`src/rtl/subtractor_64_seq_if.sv`:
```
// Operand/result handshake bundle for subtractor_64_seq.
// The ovf wire exists only when SUB_OVF_FLAG_EN is defined.
interface subtractor_64_seq_if #(
  parameter int unsigned WIDTH = 64
) ();
  logic             in_valid;
  logic             in_ready;
  logic [WIDTH-1:0] in1;
  logic [WIDTH-1:0] in2;
  logic             bin;
  logic             out_valid;
  logic             out_ready;
  logic [WIDTH-1:0] diff;
  logic             bout;
`ifdef SUB_OVF_FLAG_EN
  logic             ovf;
`endif

  modport master (
    output in_valid, in1, in2, bin, out_ready,
`ifdef SUB_OVF_FLAG_EN
    input  ovf,
`endif
    input  in_ready, out_valid, diff, bout
  );

  modport slave (
    input  in_valid, in1, in2, bin, out_ready,
`ifdef SUB_OVF_FLAG_EN
    output ovf,
`endif
    output in_ready, out_valid, diff, bout
  );
endinterface

```
`src/rtl/subtractor_64_seq.sv`:
```
// Multi-cycle ripple-borrow subtractor: diff = in1 - in2 - bin, one CHUNK slice per cycle.
// Optional signed-overflow flag enabled by defining SUB_OVF_FLAG_EN.
module subtractor_64_seq #(
  parameter int unsigned WIDTH = 64,
  parameter int unsigned CHUNK = 16
) (
  input logic                clk,
  input logic                rst_n,
  subtractor_64_seq_if.slave bus
);
  localparam int unsigned NumChunks = WIDTH / CHUNK;
  localparam int unsigned IdxW      = (NumChunks > 1) ? $clog2(NumChunks) : 1;

  typedef enum logic [1:0] {StIdle, StRun, StDone} state_e;

  state_e                             state_q, state_d;
  logic [IdxW-1:0]                    idx_q, idx_d;
  logic [NumChunks-1:0][CHUNK-1:0]    a_q, a_d;
  logic [NumChunks-1:0][CHUNK-1:0]    b_q, b_d;
  logic [NumChunks-1:0][CHUNK-1:0]    diff_q, diff_d;
  logic                               borrow_q, borrow_d;
  logic                               bout_q, bout_d;
  logic                               in_ready_q, in_ready_d;
  logic                               out_valid_q, out_valid_d;
`ifdef SUB_OVF_FLAG_EN
  logic                               ovf_q, ovf_d;
`endif
  logic [CHUNK:0]                     slice_res;

  // Top bit of the (CHUNK+1)-bit result is the borrow out of this slice.
  always_comb begin
    slice_res = {1'b0, a_q[idx_q]} - {1'b0, b_q[idx_q]} - {{CHUNK{1'b0}}, borrow_q};
  end

  always_comb begin
    state_d     = state_q;
    idx_d       = idx_q;
    a_d         = a_q;
    b_d         = b_q;
    diff_d      = diff_q;
    borrow_d    = borrow_q;
    bout_d      = bout_q;
    in_ready_d  = in_ready_q;
    out_valid_d = out_valid_q;
`ifdef SUB_OVF_FLAG_EN
    ovf_d       = ovf_q;
`endif
    case (state_q)
      StIdle: begin
        if (bus.in_valid) begin
          a_d        = bus.in1;
          b_d        = bus.in2;
          borrow_d   = bus.bin;
          idx_d      = '0;
          in_ready_d = 1'b0;
          state_d    = StRun;
        end
      end
      StRun: begin
        diff_d[idx_q] = slice_res[CHUNK-1:0];
        borrow_d      = slice_res[CHUNK];
        idx_d         = idx_q + 1'b1;
        if (idx_q == IdxW'(NumChunks - 1)) begin
          bout_d      = slice_res[CHUNK];
`ifdef SUB_OVF_FLAG_EN
          // Two's-complement overflow: operand signs differ and result sign differs from in1.
          ovf_d       = (a_q[NumChunks-1][CHUNK-1] != b_q[NumChunks-1][CHUNK-1]) &&
                        (slice_res[CHUNK-1] != a_q[NumChunks-1][CHUNK-1]);
`endif
          idx_d       = '0;
          out_valid_d = 1'b1;
          state_d     = StDone;
        end
      end
      StDone: begin
        // in_ready rises one cycle later, so nothing is accepted on this edge.
        if (bus.out_ready) begin
          out_valid_d = 1'b0;
          in_ready_d  = 1'b1;
          state_d     = StIdle;
        end
      end
      default: state_d = StIdle;
    endcase
  end

  always_ff @(posedge clk) begin
    if (!rst_n) begin
      state_q     <= StIdle;
      idx_q       <= '0;
      a_q         <= '0;
      b_q         <= '0;
      diff_q      <= '0;
      borrow_q    <= 1'b0;
      bout_q      <= 1'b0;
      in_ready_q  <= 1'b1;
      out_valid_q <= 1'b0;
`ifdef SUB_OVF_FLAG_EN
      ovf_q       <= 1'b0;
`endif
    end else begin
      state_q     <= state_d;
      idx_q       <= idx_d;
      a_q         <= a_d;
      b_q         <= b_d;
      diff_q      <= diff_d;
      borrow_q    <= borrow_d;
      bout_q      <= bout_d;
      in_ready_q  <= in_ready_d;
      out_valid_q <= out_valid_d;
`ifdef SUB_OVF_FLAG_EN
      ovf_q       <= ovf_d;
`endif
    end
  end

  assign bus.in_ready  = in_ready_q;
  assign bus.out_valid = out_valid_q;
  assign bus.diff      = diff_q;
  assign bus.bout      = bout_q;
`ifdef SUB_OVF_FLAG_EN
  assign bus.ovf       = ovf_q;
`endif
endmodule

```
`src/flat_wrapper.sv`:
```
// flat-port wrapper written by rule: the top's interface ports become plain ports
module subtractor_64_seq_flat 
#(
  parameter int unsigned WIDTH = 64,
  parameter int unsigned CHUNK = 16
)
  (clk, rst_n, bus_in_valid, bus_in1, bus_in2, bus_bin, bus_out_ready, bus_in_ready, bus_out_valid, bus_diff, bus_bout);
  subtractor_64_seq_if #(.WIDTH(WIDTH)) bus_i ();
  input logic clk;
  input logic rst_n;
  input wire logic [$bits(bus_i.in_valid)-1:0] bus_in_valid;
  input wire logic [$bits(bus_i.in1)-1:0] bus_in1;
  input wire logic [$bits(bus_i.in2)-1:0] bus_in2;
  input wire logic [$bits(bus_i.bin)-1:0] bus_bin;
  input wire logic [$bits(bus_i.out_ready)-1:0] bus_out_ready;
  output wire logic [$bits(bus_i.in_ready)-1:0] bus_in_ready;
  output wire logic [$bits(bus_i.out_valid)-1:0] bus_out_valid;
  output wire logic [$bits(bus_i.diff)-1:0] bus_diff;
  output wire logic [$bits(bus_i.bout)-1:0] bus_bout;
  assign bus_i.in_valid = bus_in_valid;
  assign bus_i.in1 = bus_in1;
  assign bus_i.in2 = bus_in2;
  assign bus_i.bin = bus_bin;
  assign bus_i.out_ready = bus_out_ready;
  assign bus_in_ready = bus_i.in_ready;
  assign bus_out_valid = bus_i.out_valid;
  assign bus_diff = bus_i.diff;
  assign bus_bout = bus_i.bout;
  subtractor_64_seq #(.WIDTH(WIDTH), .CHUNK(CHUNK)) u_core (.clk(clk), .rst_n(rst_n), .bus(bus_i));
endmodule
```
`config.mk`:
```
export PLATFORM = ihp-sg13g2
export DESIGN_NAME = subtractor_64_seq_flat
export DESIGN_NICKNAME = d
export VERILOG_FILES = /design/src/rtl/subtractor_64_seq_if.sv /design/src/rtl/subtractor_64_seq.sv /design/src/flat_wrapper.sv
export SDC_FILE = /design/constraint.sdc
export NUM_CORES = 1
export LEC_CHECK = 0
export BUFFER_PORTS_ARGS = -buffer_cell sg13g2_buf_2
export CAP_MARGIN = 20
export CORE_UTILIZATION = 30
export CTS_CLUSTER_SIZE = 4
export DETAILED_ROUTE_END_ITERATION = 16
export PLACE_DENSITY = 0.49
export SLEW_MARGIN = 20
export SYNTH_ARGS = -nofsm -noshare
export SYNTH_HDL_FRONTEND = slang
export SYNTH_SLANG_ARGS = --single-unit
```
`constraint.sdc`:
```
create_clock -name clk -period 2.46 [get_ports clk]
set_clock_uncertainty 0.1 [all_clocks]
set_input_delay 0.369 -clock clk [delete_from_list [all_inputs] [get_ports clk]]
set_output_delay 0.369 -clock clk [all_outputs]
set_load 0.05 [all_outputs]
```
Word-level counts from Yosys, hierarchy flattened
Index checks and enable logic that the tools add are counted.
{"block": "totals", "reg_bits": 200, "out_inout_bits": 67, "elab_cells": 62}
{"block": "classes", "n_addsub": 3, "magnitude_cmp": 2, "n_eq_ne": 6, "muxes": 22, "reduce_logical": 11}
{"op": "$bmux W16 S2", "n": 2}
{"op": "$bwmux W64", "n": 1}
{"op": "$mux W16", "n": 3}
{"op": "$demux W16 S2", "n": 1}
{"op": "$sub A16 B16 Y17", "n": 1}
{"op": "$sub A17 B1 Y17", "n": 1}
{"op": "$mux W2", "n": 5}
{"op": "$reduce_and A3 Y1", "n": 3}
{"op": "$pmux W1 S2", "n": 3}
{"op": "$pmux W2 S3", "n": 1}
{"op": "$reduce_and A2 Y1", "n": 3}
{"op": "$reduce_bool A2 Y1", "n": 3}
{"op": "$mux W1", "n": 5}
{"op": "$eq A2 B2 Y1 const B", "n": 2}
{"op": "$ne A2 B2 Y1 const B", "n": 2}
{"op": "$pmux W2 S2", "n": 1}
{"op": "$lt A2 B3 Y1 const B", "n": 1}
{"op": "$add A2 B1 Y2 const B", "n": 1}
{"op": "$eq A2 B1 Y1 const B", "n": 1}
{"op": "$ge A2 B1 Y1 const B", "n": 1}
{"op": "$logic_not A2 Y1", "n": 1}
{"op": "$ne A2 B1 Y1 const B", "n": 1}
{"op": "$logic_and A1 B1 Y1", "n": 1}

Longest topological paths before layout
Gate-level depths: netlist of the first run.
{"block": "depth", "word_depth": 5, "ltp_mapped": 15, "depth_no_buf": 10}

Worst setup path before layout of the first run
No wires, ideal clock.
{"block": "synth_timing", "path_type": "register -> register", "start": "reg u_core.idx_q[0]", "end": "reg u_core.diff_q (netlist bit u_core.bus.diff[14])", "setup_time_ns": 0.120, "arrival_time_ns": 1.863, "t_required_ns": 2.240, "slack_ns": 0.377, "stages_incl_launch_ff": 15, "path_buffers": 5, "synth_period_minus_slack_ns": 2.083, "path_cell_list": "dfrbpq_1 buf_16 buf_16 mux4_1 buf_4 xor2_1 mux2_1 mux2_1 nor3_2 nand3_1 and3_1 buf_2 buf_8 or4_1 nand3_1"}
{"block": "synth_between", "elab_chain_len": 5, "word_cells_on_any_way": 12, "cone_classes": "2 x add/sub; 2 x order compare; 7 x mux; 1 x reduce/logical"}
{"element": "from (decl)", "line_no": "subtractor_64_seq.sv:17", "text": "logic [IdxW-1:0] idx_q, idx_d;"}
{"element": "from (signal assigned)", "line_no": "subtractor_64_seq.sv:103", "text": "idx_q <= idx_d;"}
{"element": "$bmux W16 S2, or another cell as far along", "line_no": "subtractor_64_seq.sv:32", "text": "slice_res = {1'b0, a_q[idx_q]} - {1'b0, b_q[idx_q]} - {{CHUNK{1'b0}}, borrow_q};"}
{"element": "$mux W16 (implied by the code) / $logic_and A1 B1 Y1 (equally long branches)", "line_no": "subtractor_64_seq.sv:32, subtractor_64_seq.sv:60"}
{"element": "$sub A16 B16 Y17 / $mux W16 (equally long branches)", "line_no": "subtractor_64_seq.sv:32, subtractor_64_seq.sv:60"}
{"element": "$sub A17 B1 Y17 / $demux W16 S2 (equally long branches)", "line_no": "subtractor_64_seq.sv:32, subtractor_64_seq.sv:60"}
{"element": "$bwmux W64 *", "line_no": "subtractor_64_seq.sv:60", "text": "diff_d[idx_q] = slice_res[CHUNK-1:0];"}
{"element": "to (signal assigned)", "line_no": "subtractor_64_seq.sv:106", "text": "diff_q <= diff_d;"}
{"element": "to (decl)", "line_no": "subtractor_64_seq.sv:20", "text": "logic [NumChunks-1:0][CHUNK-1:0] diff_q, diff_d;"}
Mark *: on every way between the ends. The rest lies on a longest branch, timed or not. The select of a mux whose other input is x is not followed.
A chain may end at the register's enable or synchronous reset.

Worst setup path in the final report of the first run
Same ends and word-level chain as after synthesis.

==> results of run 1 <==
[synth_stat cells, drive strengths merged, types with 3 or more instances]
cell type	number
or2	3
mux4	32
a22oi	6
or4	4
a21oi	183
a221oi	4
nor3	30
inv	15
nand2b	21
and2	4
dfrbpq	200
nand4	4
and3	3
buf	98
xor2	9
o21ai	170
nand3b	9
xnor2	17
nor2b	46
nand2	168
nor2	76
a21o	4
nand3	17
[final timing paths]
path                                    startpoint                  end  slack [ns]  cells after the start
worst max-delay path               u_core.idx_q[0]  u_core.bus.diff[14]        0.12                     13
worst min-delay path                    bus_in2[1]        u_core.b_q[1]        0.07                      3
worst max register to register     u_core.idx_q[0]  u_core.bus.diff[14]        0.12                     13
worst min register to register  u_core.bus.diff[7]   u_core.bus.diff[7]        0.20                      2
[per-layer routing]
layer / vias up / GRT usage / part of all wire
Metal1: 4925 / - / -
Metal2: 4028 / 0.173 / 0.51
Metal3: 56 / 0.133 / 0.48
Metal4: 0 / 0.000260 / 0.0043
Metal5: - / 0 / 0
[flip-flops by register name (all words and copies together) (netlist names)]
signal and flops:
u_core.idx_q 2, u_core.borrow_q 1, u_core.state_q 2, u_core.bus.bout 1, u_core.bus.diff 64, u_core.bus.out_valid 1, u_core.b_q 64, u_core.a_q 64
u_core.bus.in_ready 1
[worst register-to-register path, stage by stage (launching register included)]
cell and delay [ns]:
dfrbpq_1 0.20, buf_8 0.10, buf_4 0.14, mux4_1 0.27, nand2b_1 0.10, nand3b_1 0.10
a21o_1 0.19, and4_1 0.13, or3_1 0.20, a22oi_1 0.17, nand2_2 0.14, buf_1 0.13
or4_1 0.21, nand3_1 0.05
[cells in the final DEF (no fill, tap or decap), types with 4 or more instances in the layout]
cell type and count:
a21o_1 4, a21oi_1 181, a221oi_1 4, a22oi_1 6
and2_1 4, buf_1 128, buf_16 16, buf_2 206
buf_8 39, dfrbpq_1 200, inv_1 23, mux4_1 32
nand2_1 167, nand2b_1 20, nand3_1 17, nand3b_1 9
nand4_1 4, nor2_1 76, nor2b_1 46, nor3_1 27
o21ai_1 170, or4_1 4, tiehi 200, xnor2_1 17
xor2_1 9
[power groups by stage]
stage | logic [µW] | clock network, µW | registers (µW)
2_1_floorplan | 656 | 0 | 4760
3_3_place_gp | 1080 | 0 | 4720
3_5_place_dp | 1090 | 0 | 4710
4_1_cts | 1090 | 3040 | 4670
5_1_grt | 1210 | 3180 | 4680
6_report | 1080 | 2990 | 4670
[layout make-up]
cell class,count,area [µm²]
Fill cell,4029,38600
Tie cell,200,1450
Multi-Input combinational cell,817,8250
Sequential cell,200,9800
Clock buffer,49,1500
Clock inverter,8,43.5
Inverter,15,81.6
Timing Repair Buffer,343,2980
[cells by family after synthesis]
group / synth area share
DFF: 0.513
xor gates and xnor gates: 0.0198
muxes: 0.0658
other: 0.000380
AOI/OAI and AO/OA: 0.177
buffers and inverters: 0.0546
and+or+nand+nor: 0.169
[through the flow]
stage / setup TNS, ns / power (µW)
4_1_cts: 0 / 8800
3_5_place_dp: 0 / 5800
2_1_floorplan: 0 / 5420
6_report: 0 / 8740
3_3_place_gp: 0 / 5800
5_1_grt: -0.00341 / 9070
[what timing repair did]
action	4_1_cts	5_1_grt
setup buffers	0	0
gates resized for setup	0	4
hold endpoints to repair	0	0
hold buffers	0	0
endpoints found under the setup margin	0	7
==> reports/summary.txt, run 1 <==
status -> finished with violations
failing checks -> fanout limit
vias -> 9009
Yosys top cell by area -> dfrbpq_1
vias per inst -> 5.52
worst vdd ir -> 9.85 mV
Core ar. -> 62700 µm²
placed instance count -> 1575
Slew Limit Fails -> 0
Sw Ratio -> 0.205
CTS Root Cell -> buf_8
Hold Path Class -> primary input to flop
Rel. slew slack -> 0.733
Metal3 wire len -> 23200 µm
Power Density -> 363 nW/µm²
combinational share of power -> 0.124
Yosys warning total -> 1
P_sw -> 1790 µW
kind of cell adding the most delay to the critical path -> simple AND/OR/NAND/NOR gates
Largest stage delay, worst path -> 0.26 ns
maxcap violations -> 0
Slowest cell on crit path -> mux4_1
Initial Util -> 0.304
Final ANT Viol Nets -> 0
vias in the first global route -> 9926
Post-synth top flop -> dfrbpq_1
Cell Count, Final, Fillers Out -> 1632
min cycle time layout -> 2.34 ns
Synth Cell Area -> 19100 µm²
Synth top area share -> 0.513
Die Footprint -> 82500 µm²
clk slew on worst S/H paths -> 0.03 ns
final period utilization -> 0.952
n_diodes -> 0
hold slack -> 0.0655 ns
register area share after synthesis -> 0.513
H-tree levels -> 5
post-synth cell types -> 36
row cnt -> 66
final count of hold timing violations -> 0
number of CTS-inserted buffers -> 49
worst-path cell chain -> buf_8, buf_4, mux4_1, nand2b_1, nand3b_1, a21o_1, and4_1, or3_1, a22oi_1, nand2_2, buf_1, or4_1, nand3_1
Avg Cell Area, Syn -> 16.9 µm²
dpl hpwl -> 39000 µm
Leak -> 2.52 µW
height of the die -> 287 µm
worst-skew pair later-pin latency -> 0.38 ns
CTS tree -> done
tapcell count -> 0
internal cell power -> 6950 µW
Worst Path Required -> 2.61 ns
DP Worst Slack -> 0.130 ns
initial antenna violation count -> 0
post-layout util -> 0.384
Area growth syn-to-layout -> 26.3%
Clock power frac -> 0.342
main area contributors after synthesis -> dfrbpq_1, a21oi_1, o21ai_1, mux4_1, nand2_1
Setup crit end kind -> flop
Critical Path Fanout Max -> 6
crit path kind -> flop to flop
remaining global-route overflow -> 0
number of remaining DRC errors -> 0
WP buf/inv -> 3
sequential cell fraction of total power -> 0.534
post-route cell area -> 24100 µm²
pins over their fanout limit -> 1
global-route wire length before repair -> 71300 µm
Metal4 WL -> 206 µm
clock tree buffer depth -> 3
All-Layer GR Usage -> 0.0759
DP Area -> 22500 µm²
cells after synthesis -> 1131
WL/cell -> 29.4 µm
CTS Sinks -> 200
Setup crit start kind -> flop
initial drt markers -> 283
share of cells above drive strength 1 -> 0.167
pin count of the biggest net entering global routing -> 17
I/O Buffers -> 199
die width -> 287 µm
endpoints failing setup -> 0
drt total wl -> 47900 µm
WP data arrival -> 2.49 ns
net count reported at finish -> 1759
worst slew pin tran -> 0.669 ns
WL Metal2 -> 24600 µm
FF+latch count, synth -> 200
GP Congestion -> 0.527
io pins -> 200
Peak Freq -> 427 MHz
Final WS setup -> 0.117 ns
TritonRoute pass-1 iters -> 4
(Power assumes the default switching activity.)
==> inputs of run 2 (changes only) <==
==> constraint.sdc (replaced) <==
create_clock -name clk -period 2.2 [get_ports clk]
set_clock_uncertainty 0.1 [all_clocks]
set_input_delay 0.33 -clock clk [delete_from_list [all_inputs] [get_ports clk]]
set_output_delay 0.33 -clock clk [all_outputs]
set_load 0.05 [all_outputs]
==> run 2 against run 1 <==
Effect of this change:
- the run still ends with fanout limit unresolved
- sequential power is 12% higher
- highest routed layer is now Metal5
- non-clock buffer count is 97 higher
- clock-buffer cell count stayed put
- critical path type unchanged
- largest power group unchanged
- register-to-register slack worse by 0.06 ns
==> reports/summary.txt, run 2 (synthesized netlist as in run 1, its figures left out) <==
CTS Root Cell -> buf_8 (unchanged)
initial antenna violation count -> 0 (unchanged)
Peak Freq -> 467 MHz (was 427 MHz)
initial drt markers -> 390 (was 283)
area occupied by multi-input gates -> 8330 µm² (was 8250 µm²)
vias in the first global route -> 10300 (was 9926)
I/O Buffers -> 199 (unchanged)
vias -> 9554 (was 9009)
Final WS setup -> 0.0575 ns (was 0.117 ns)
Worst Path Required -> 2.35 ns (was 2.61 ns)
Setup crit end kind -> flop (unchanged)
leading cell type in the layout, fill and taps excluded -> buf_2 (unchanged)
status -> finished with violations (unchanged)
Final ANT Viol Nets -> 0 (unchanged)
remaining global-route overflow -> 0 (unchanged)
n_diodes -> 0 (unchanged)
height of the die -> 287 µm (unchanged)
most frequent cells in the layout -> buf_2, tiehi, dfrbpq_1, a21oi_1, o21ai_1 (was buf_2, dfrbpq_1, tiehi, a21oi_1, o21ai_1)
vias per inst -> 5.53 (was 5.52)
clock tree buffer depth -> 3 (unchanged)
drt total wl -> 48800 µm (was 47900 µm)
Leak -> 2.46 µW (was 2.52 µW)
Setup crit start kind -> flop (unchanged)
WP data arrival -> 2.30 ns (was 2.49 ns)
share of cells above drive strength 1 -> 0.186 (was 0.167)
H-tree levels -> 5 (unchanged)
fillers -> 3994 (was 4029)
Critical Path Fanout Max -> 7 (was 6)
placed instance count -> 1606 (was 1575)
Initial Util -> 0.304 (unchanged)
pins over their fanout limit -> 1 (unchanged)
worst slew pin tran -> 0.343 ns (was 0.669 ns)
Metal4 WL -> 443 µm (was 206 µm)
endpoints failing setup -> 0 (unchanged)
crit path kind -> flop to flop (unchanged)
WL Metal2 -> 25200 µm (was 24600 µm)
Slew Limit Fails -> 0 (unchanged)
Seq. cell area -> 9800 µm² (about the same)
clk slew on worst S/H paths -> 0.03 ns (about the same)
pin count of the biggest net entering global routing -> 17 (unchanged)
Core ar. -> 62700 µm² (unchanged)
global-route wire length before repair -> 72300 µm (was 71300 µm)
WL/cell -> 28.2 µm (was 29.4 µm)
maxcap violations -> 0 (unchanged)
Metal3 wire len -> 23100 µm (was 23200 µm)
number of remaining DRC errors -> 0 (unchanged)
Cell Count, Final, Fillers Out -> 1729 (was 1632)
final period utilization -> 0.974 (was 0.952)
hold slack -> 0.0257 ns (was 0.0655 ns)
row cnt -> 66 (unchanged)
number of CTS-inserted buffers -> 49 (unchanged)
Area growth syn-to-layout -> 33.1% (was 26.3%)
CTS Sinks -> 200 (unchanged)
tapcell count -> 0 (unchanged)
failing checks -> fanout limit (unchanged)
CTS tree -> done (unchanged)
Die Footprint -> 82500 µm² (unchanged)
GP Congestion -> 0.523 (was 0.527)
worst vdd ir -> 4.71 mV (was 9.85 mV)
dpl hpwl -> 39200 µm (was 39000 µm)
die width -> 287 µm (unchanged)
Hold Path Class -> primary input to flop (unchanged)
All-Layer GR Usage -> 0.0770 (was 0.0759)
Rel. slew slack -> 0.863 (was 0.733)
TritonRoute pass-1 iters -> 4 (unchanged)
min cycle time layout -> 2.14 ns (was 2.34 ns)
io pins -> 200 (unchanged)
final count of hold timing violations -> 0 (unchanged)
RSZ-0062 raised after global routing -> true
worst-skew pair later-pin latency -> 0.39 ns (was 0.38 ns)
DP Worst Slack -> -0.0846 ns (was 0.130 ns)
Highest Signal Layer -> Metal5 (was Metal4)
Power Density -> 393 nW/µm² (was 363 nW/µm²)
net count reported at finish -> 1856 (was 1759)
-- run 2: worst max-delay path, stage by stage (launching register included) --
cell      delay (ns)
dfrbpq_2        0.19
buf_8           0.09
buf_2           0.09
mux4_1          0.27
xor2_1          0.21
a21oi_1         0.11
o21ai_1         0.15
and2_1          0.13
nor3_1          0.05
a221oi_1        0.21
a21o_1          0.17
nand4_1         0.13
o21ai_1         0.11
-- run 2: repair_timing --
item	4_1_cts	5_1_grt
endpoints found under the hold margin	17	11
pin swaps	5	35
setup buffers	11	27
setup endpoints to repair	12	42
gates resized for setup	1	29
hold buffers	17	11
-- run 2: final cells by class --
cell class / instances / share of cell area
Sequential cell: 200 / 0.386
Multi-Input combinational cell: 817 / 0.328
Timing Repair Buffer: 440 / 0.165
Clock buffer: 49 / 0.0592
Tie cell: 200 / 0.0572
Inverter: 15 / 0.00321
Clock inverter: 8 / 0.00171
-- run 2: layer usage --
metal | vias up | track usage
Metal2 | 4357 | 0.178
Metal3 | 83 | 0.133
Metal5 | - | 0
Metal1 | 5112 | -
Metal4 | 2 | 0.000779
-- run 2: path summary, 6_finish.rpt --
path / start / endpoint / slack [ns] / depth (start not counted)
max reg2reg: u_core.idx_q[0] / u_core.bus.diff[15] / 0.06 / 12
max: u_core.idx_q[0] / u_core.bus.diff[15] / 0.06 / 12
min reg2reg: u_core.bus.diff[1] / u_core.bus.diff[1] / 0.20 / 2
min: bus_in2[41] / u_core.b_q[41] / 0.03 / 3
-- run 2: where the power goes --
| group | internal (µW) | switching, µW |
|---|---|---|
| combinational | 603 | 809 |
| clock | 2170 | 1170 |
| sequential | 5150 | 71.7 |
-- run 2: per-stage QoR --
stage	instance area, µm²	setup TNS, ns	total power, µW	util
floorplan	20500	0	6060	-
global placement	22900	-0.114	6530	0.366
detailed placement	22900	-0.566	6540	0.366
CTS	24900	0	9940	0.396
global route	25400	-1.48	10300	0.405
finish	25400	0	9980	0.405
==> inputs of run 3 (changes only) <==
--- a/config.mk
+++ b/config.mk
@@ -7,10 +7,11 @@
 export LEC_CHECK = 0
 export BUFFER_PORTS_ARGS = -buffer_cell sg13g2_buf_2
 export CAP_MARGIN = 20
-export CORE_UTILIZATION = 30
+export CORE_UTILIZATION = 23
 export CTS_CLUSTER_SIZE = 4
 export DETAILED_ROUTE_END_ITERATION = 16
-export PLACE_DENSITY = 0.49
+export HOLD_SLACK_MARGIN = 0.03
+export PLACE_DENSITY = 0.4
 export SLEW_MARGIN = 20
 export SYNTH_ARGS = -nofsm -noshare
 export SYNTH_HDL_FRONTEND = slang
==> run 3 against run 2 <==
Effect of this change:
- the run still ends with fanout limit unresolved
- utilization down 8.9 points
- sequential share of layout area shrank 0.55 points
- combinational power barely moved
- worst setup slack worse by 0.012 ns
- register-to-register slack barely moved
- clock power is 37% higher
- sequential power about the same
- critical endpoint is now u_core.bus.diff[14]
- largest power group unchanged
- highest routed layer is now Metal4
==> reports/summary.txt, run 3 (synthesized netlist as in run 1, its figures left out) <==
Metal3 wire len -> 25700 µm (was 23100 µm)
Rel. slew slack -> 0.855 (was 0.863)
CTS Root Cell -> buf_16 (was buf_8)
post-route cell area -> 25800 µm² (was 25400 µm²)
initial antenna violation count -> 0 (unchanged)
CTS tree -> done (unchanged)
TritonRoute pass-1 iters -> 4 (unchanged)
Final WS setup -> 0.0455 ns (was 0.0575 ns)
Core ar. -> 81500 µm² (was 62700 µm²)
Slowest cell on crit path -> mux4_1 (unchanged)
WP data arrival -> 2.23 ns (was 2.30 ns)
internal cell power -> 8990 µW (was 7930 µW)
status -> finished with violations (unchanged)
WL Metal2 -> 26100 µm (was 25200 µm)
initial drt markers -> 379 (was 390)
number of remaining DRC errors -> 0 (unchanged)
clock tree buffer depth -> 3 (unchanged)
hold-fix buffers at CTS -> 0 (was 17)
worst-skew pair later-pin latency -> 0.30 ns (was 0.39 ns)
share of cells above drive strength 1 -> 0.184 (was 0.186)
global-route wire length before repair -> 75200 µm (was 72300 µm)
sequential cell fraction of total power -> 0.466 (was 0.523)
number of CTS-inserted buffers -> 49 (unchanged)
CP dominant cell by count -> buf_8 (was o21ai_1)
drt total wl -> 52000 µm (was 48800 µm)
worst vdd ir -> 15.5 mV (was 4.71 mV)
Die Footprint -> 104000 µm² (was 82500 µm²)
WP buf/inv -> 5 (was 2)
io pins -> 200 (unchanged)
DP Worst Slack -> -0.230 ns (was -0.0846 ns)
Metal4 WL -> 248 µm (was 443 µm)
leading cell type in the layout, fill and taps excluded -> buf_2 (unchanged)
RSZ-0062 raised after global routing -> true (unchanged)
final period utilization -> 0.979 (was 0.974)
DP Area -> 22900 µm² (about the same)
final count of hold timing violations -> 0 (unchanged)
Slew Limit Fails -> 0 (unchanged)
min cycle time layout -> 2.15 ns (was 2.14 ns)
kind of cell adding the most delay to the critical path -> buffers and inverters (was compound AO/OA/AOI/OAI gates)
height of the die -> 323 µm (was 287 µm)
Final ANT Viol Nets -> 0 (unchanged)
Critical Path Start -> u_core.idx_q[1] (was u_core.idx_q[0])
I/O Buffers -> 199 (unchanged)
crit path kind -> flop to flop (unchanged)
Leak -> 3.61 µW (was 2.46 µW)
P_sw -> 2230 µW (was 2050 µW)
vias per inst -> 5.49 (was 5.53)
Worst Path Required -> 2.27 ns (was 2.35 ns)
failing checks -> fanout limit (unchanged)
n_diodes -> 0 (unchanged)
Power Density -> 436 nW/µm² (was 393 nW/µm²)
dpl hpwl -> 42500 µm (was 39200 µm)
row cnt -> 75 (was 66)
worst flop-to-flop path startpoint -> u_core.idx_q[1] (was u_core.idx_q[0])
most frequent cells in the layout -> buf_2, tiehi, dfrbpq_1, buf_1, a21oi_1 (was buf_2, tiehi, dfrbpq_1, a21oi_1, o21ai_1)
Critical Path Fanout Max -> 7 (unchanged)
vias -> 9377 (was 9554)
remaining global-route overflow -> 0 (unchanged)
Clock power frac -> 0.409 (was 0.335)
Initial Util -> 0.234 (was 0.304)
Hold Crit Start -> bus_in1[22] (was bus_in2[41])
total power -> 11200 µW (was 9980 µW)
maxcap violations -> 0 (unchanged)
H-tree levels -> 5 (unchanged)
clk slew on worst S/H paths -> 0.02 ns (was 0.03 ns)
Setup crit end kind -> flop (unchanged)
worst-path cell chain -> buf_8, buf_8, mux4_1, xor2_1, buf_1, or2_1, mux2_1, nor3_2, a221oi_1, a21oi_2, nand2_2, buf_8, buf_8, o21ai_1, nand3_1 (was buf_8, buf_2, mux4_1, xor2_1, a21oi_1, o21ai_1, and2_1, nor3_1, a221oi_1, a21o_1, nand4_1, o21ai_1)
tapcell count -> 0 (unchanged)
pins over their fanout limit -> 1 (unchanged)
WL/cell -> 30.4 µm (was 28.2 µm)
die width -> 323 µm (was 287 µm)
Hold Path Class -> primary input to flop (unchanged)
Largest stage delay, worst path -> 0.29 ns (was 0.27 ns)
Area growth syn-to-layout -> 35.0% (was 33.1%)
Setup crit start kind -> flop (unchanged)
Sw Ratio -> 0.199 (was 0.205)
worst slew pin tran -> 0.364 ns (was 0.343 ns)
pin count of the biggest net entering global routing -> 17 (unchanged)
vias in the first global route -> 10200 (was 10300)
GP Congestion -> 0.522 (was 0.523)
net count reported at finish -> 1836 (was 1856)
endpoints failing setup -> 0 (unchanged)
combinational share of power -> 0.125 (was 0.142)
All-Layer GR Usage -> 0.0646 (was 0.0770)
CTS Sinks -> 200 (unchanged)
Peak Freq -> 464 MHz (was 467 MHz)
## run 3: cell count changes in the layout (fill, tap and decap cells not counted), sizes merged
cell,previous run,this run
dlygate4sd3,28,0
buf,461,469
## run 3: worst register-to-register path: cells and delay by family (launching register included)
| kind | cells | stage delay, ns |
|---|---|---|
| buf+inv | 5 | 0.44 |
| simple gates | 4 | 0.42 |
| mux | 2 | 0.41 |
| compound gates | 3 | 0.28 |
| flops | 1 | 0.18 |
| xor+xnor | 1 | 0.17 |
## run 3: repair_timing
| action | in CTS | in global routing |
|---|---|---|
| setup endpoints to repair | 34 | 30 |
| gates cloned | 0 | 0 |
| gates resized for setup | 12 | 31 |
| setup buffers | 15 | 26 |
| endpoints found under the hold margin | 0 | 0 |
| pin swaps | 14 | 37 |
## run 3: layer usage
metal,up-vias,GRT usage,part of all wire
Metal1,5069,-,-
Metal2,4247,0.143,0.50
Metal3,61,0.118,0.49
Metal4,0,0,0.0048
Metal5,-,0,0
## run 3: power groups by stage
stage | Clock (µW) | Combinational [µW] | Sequential [µW]
2_1_floorplan | 0 | 734 | 5330
3_5_place_dp | 0 | 1290 | 5280
3_3_place_gp | 0 | 1290 | 5280
5_1_grt | 4810 | 1560 | 5250
6_report | 4590 | 1400 | 5240
4_1_cts | 4650 | 1330 | 5240
## run 3: area by class of cell
| type | instances | area (µm²) |
|---|---|---|
| clock buffers | 49 | 2220 |
| clock inverters | 8 | 43.5 |
| fillers | 5471 | 55800 |
| inverters | 15 | 81.6 |
| multi-input cells | 817 | 8350 |
| flip-flops and latches | 200 | 9800 |
| tie cells | 200 | 1450 |
| repair buffers | 420 | 3810 |
## run 3: path summary, 6_finish.rpt
path / end / depth (start not counted) / slack (ns)
max: u_core.bus.diff[14] / 15 / 0.05
min: u_core.a_q[22] / 3 / 0.11
max reg2reg: u_core.bus.diff[14] / 15 / 0.05
min reg2reg: u_core.bus.diff[7] / 2 / 0.19
## run 3: through the flow
| stage | TNS (ns) | hold slack, ns | cells | util |
|---|---|---|---|---|
| floorplan | 0 | 0.185 | 1330 | - |
| global placement | -0.260 | 0.186 | 1609 | 0.281 |
| finish | 0 | 0.107 | 1709 | 0.316 |
| CTS | 0 | 0.0548 | 1683 | 0.311 |
| detailed placement | -4.52 | 0.189 | 1611 | 0.281 |
| global route | -1.04 | 0.0584 | 1709 | 0.316 |
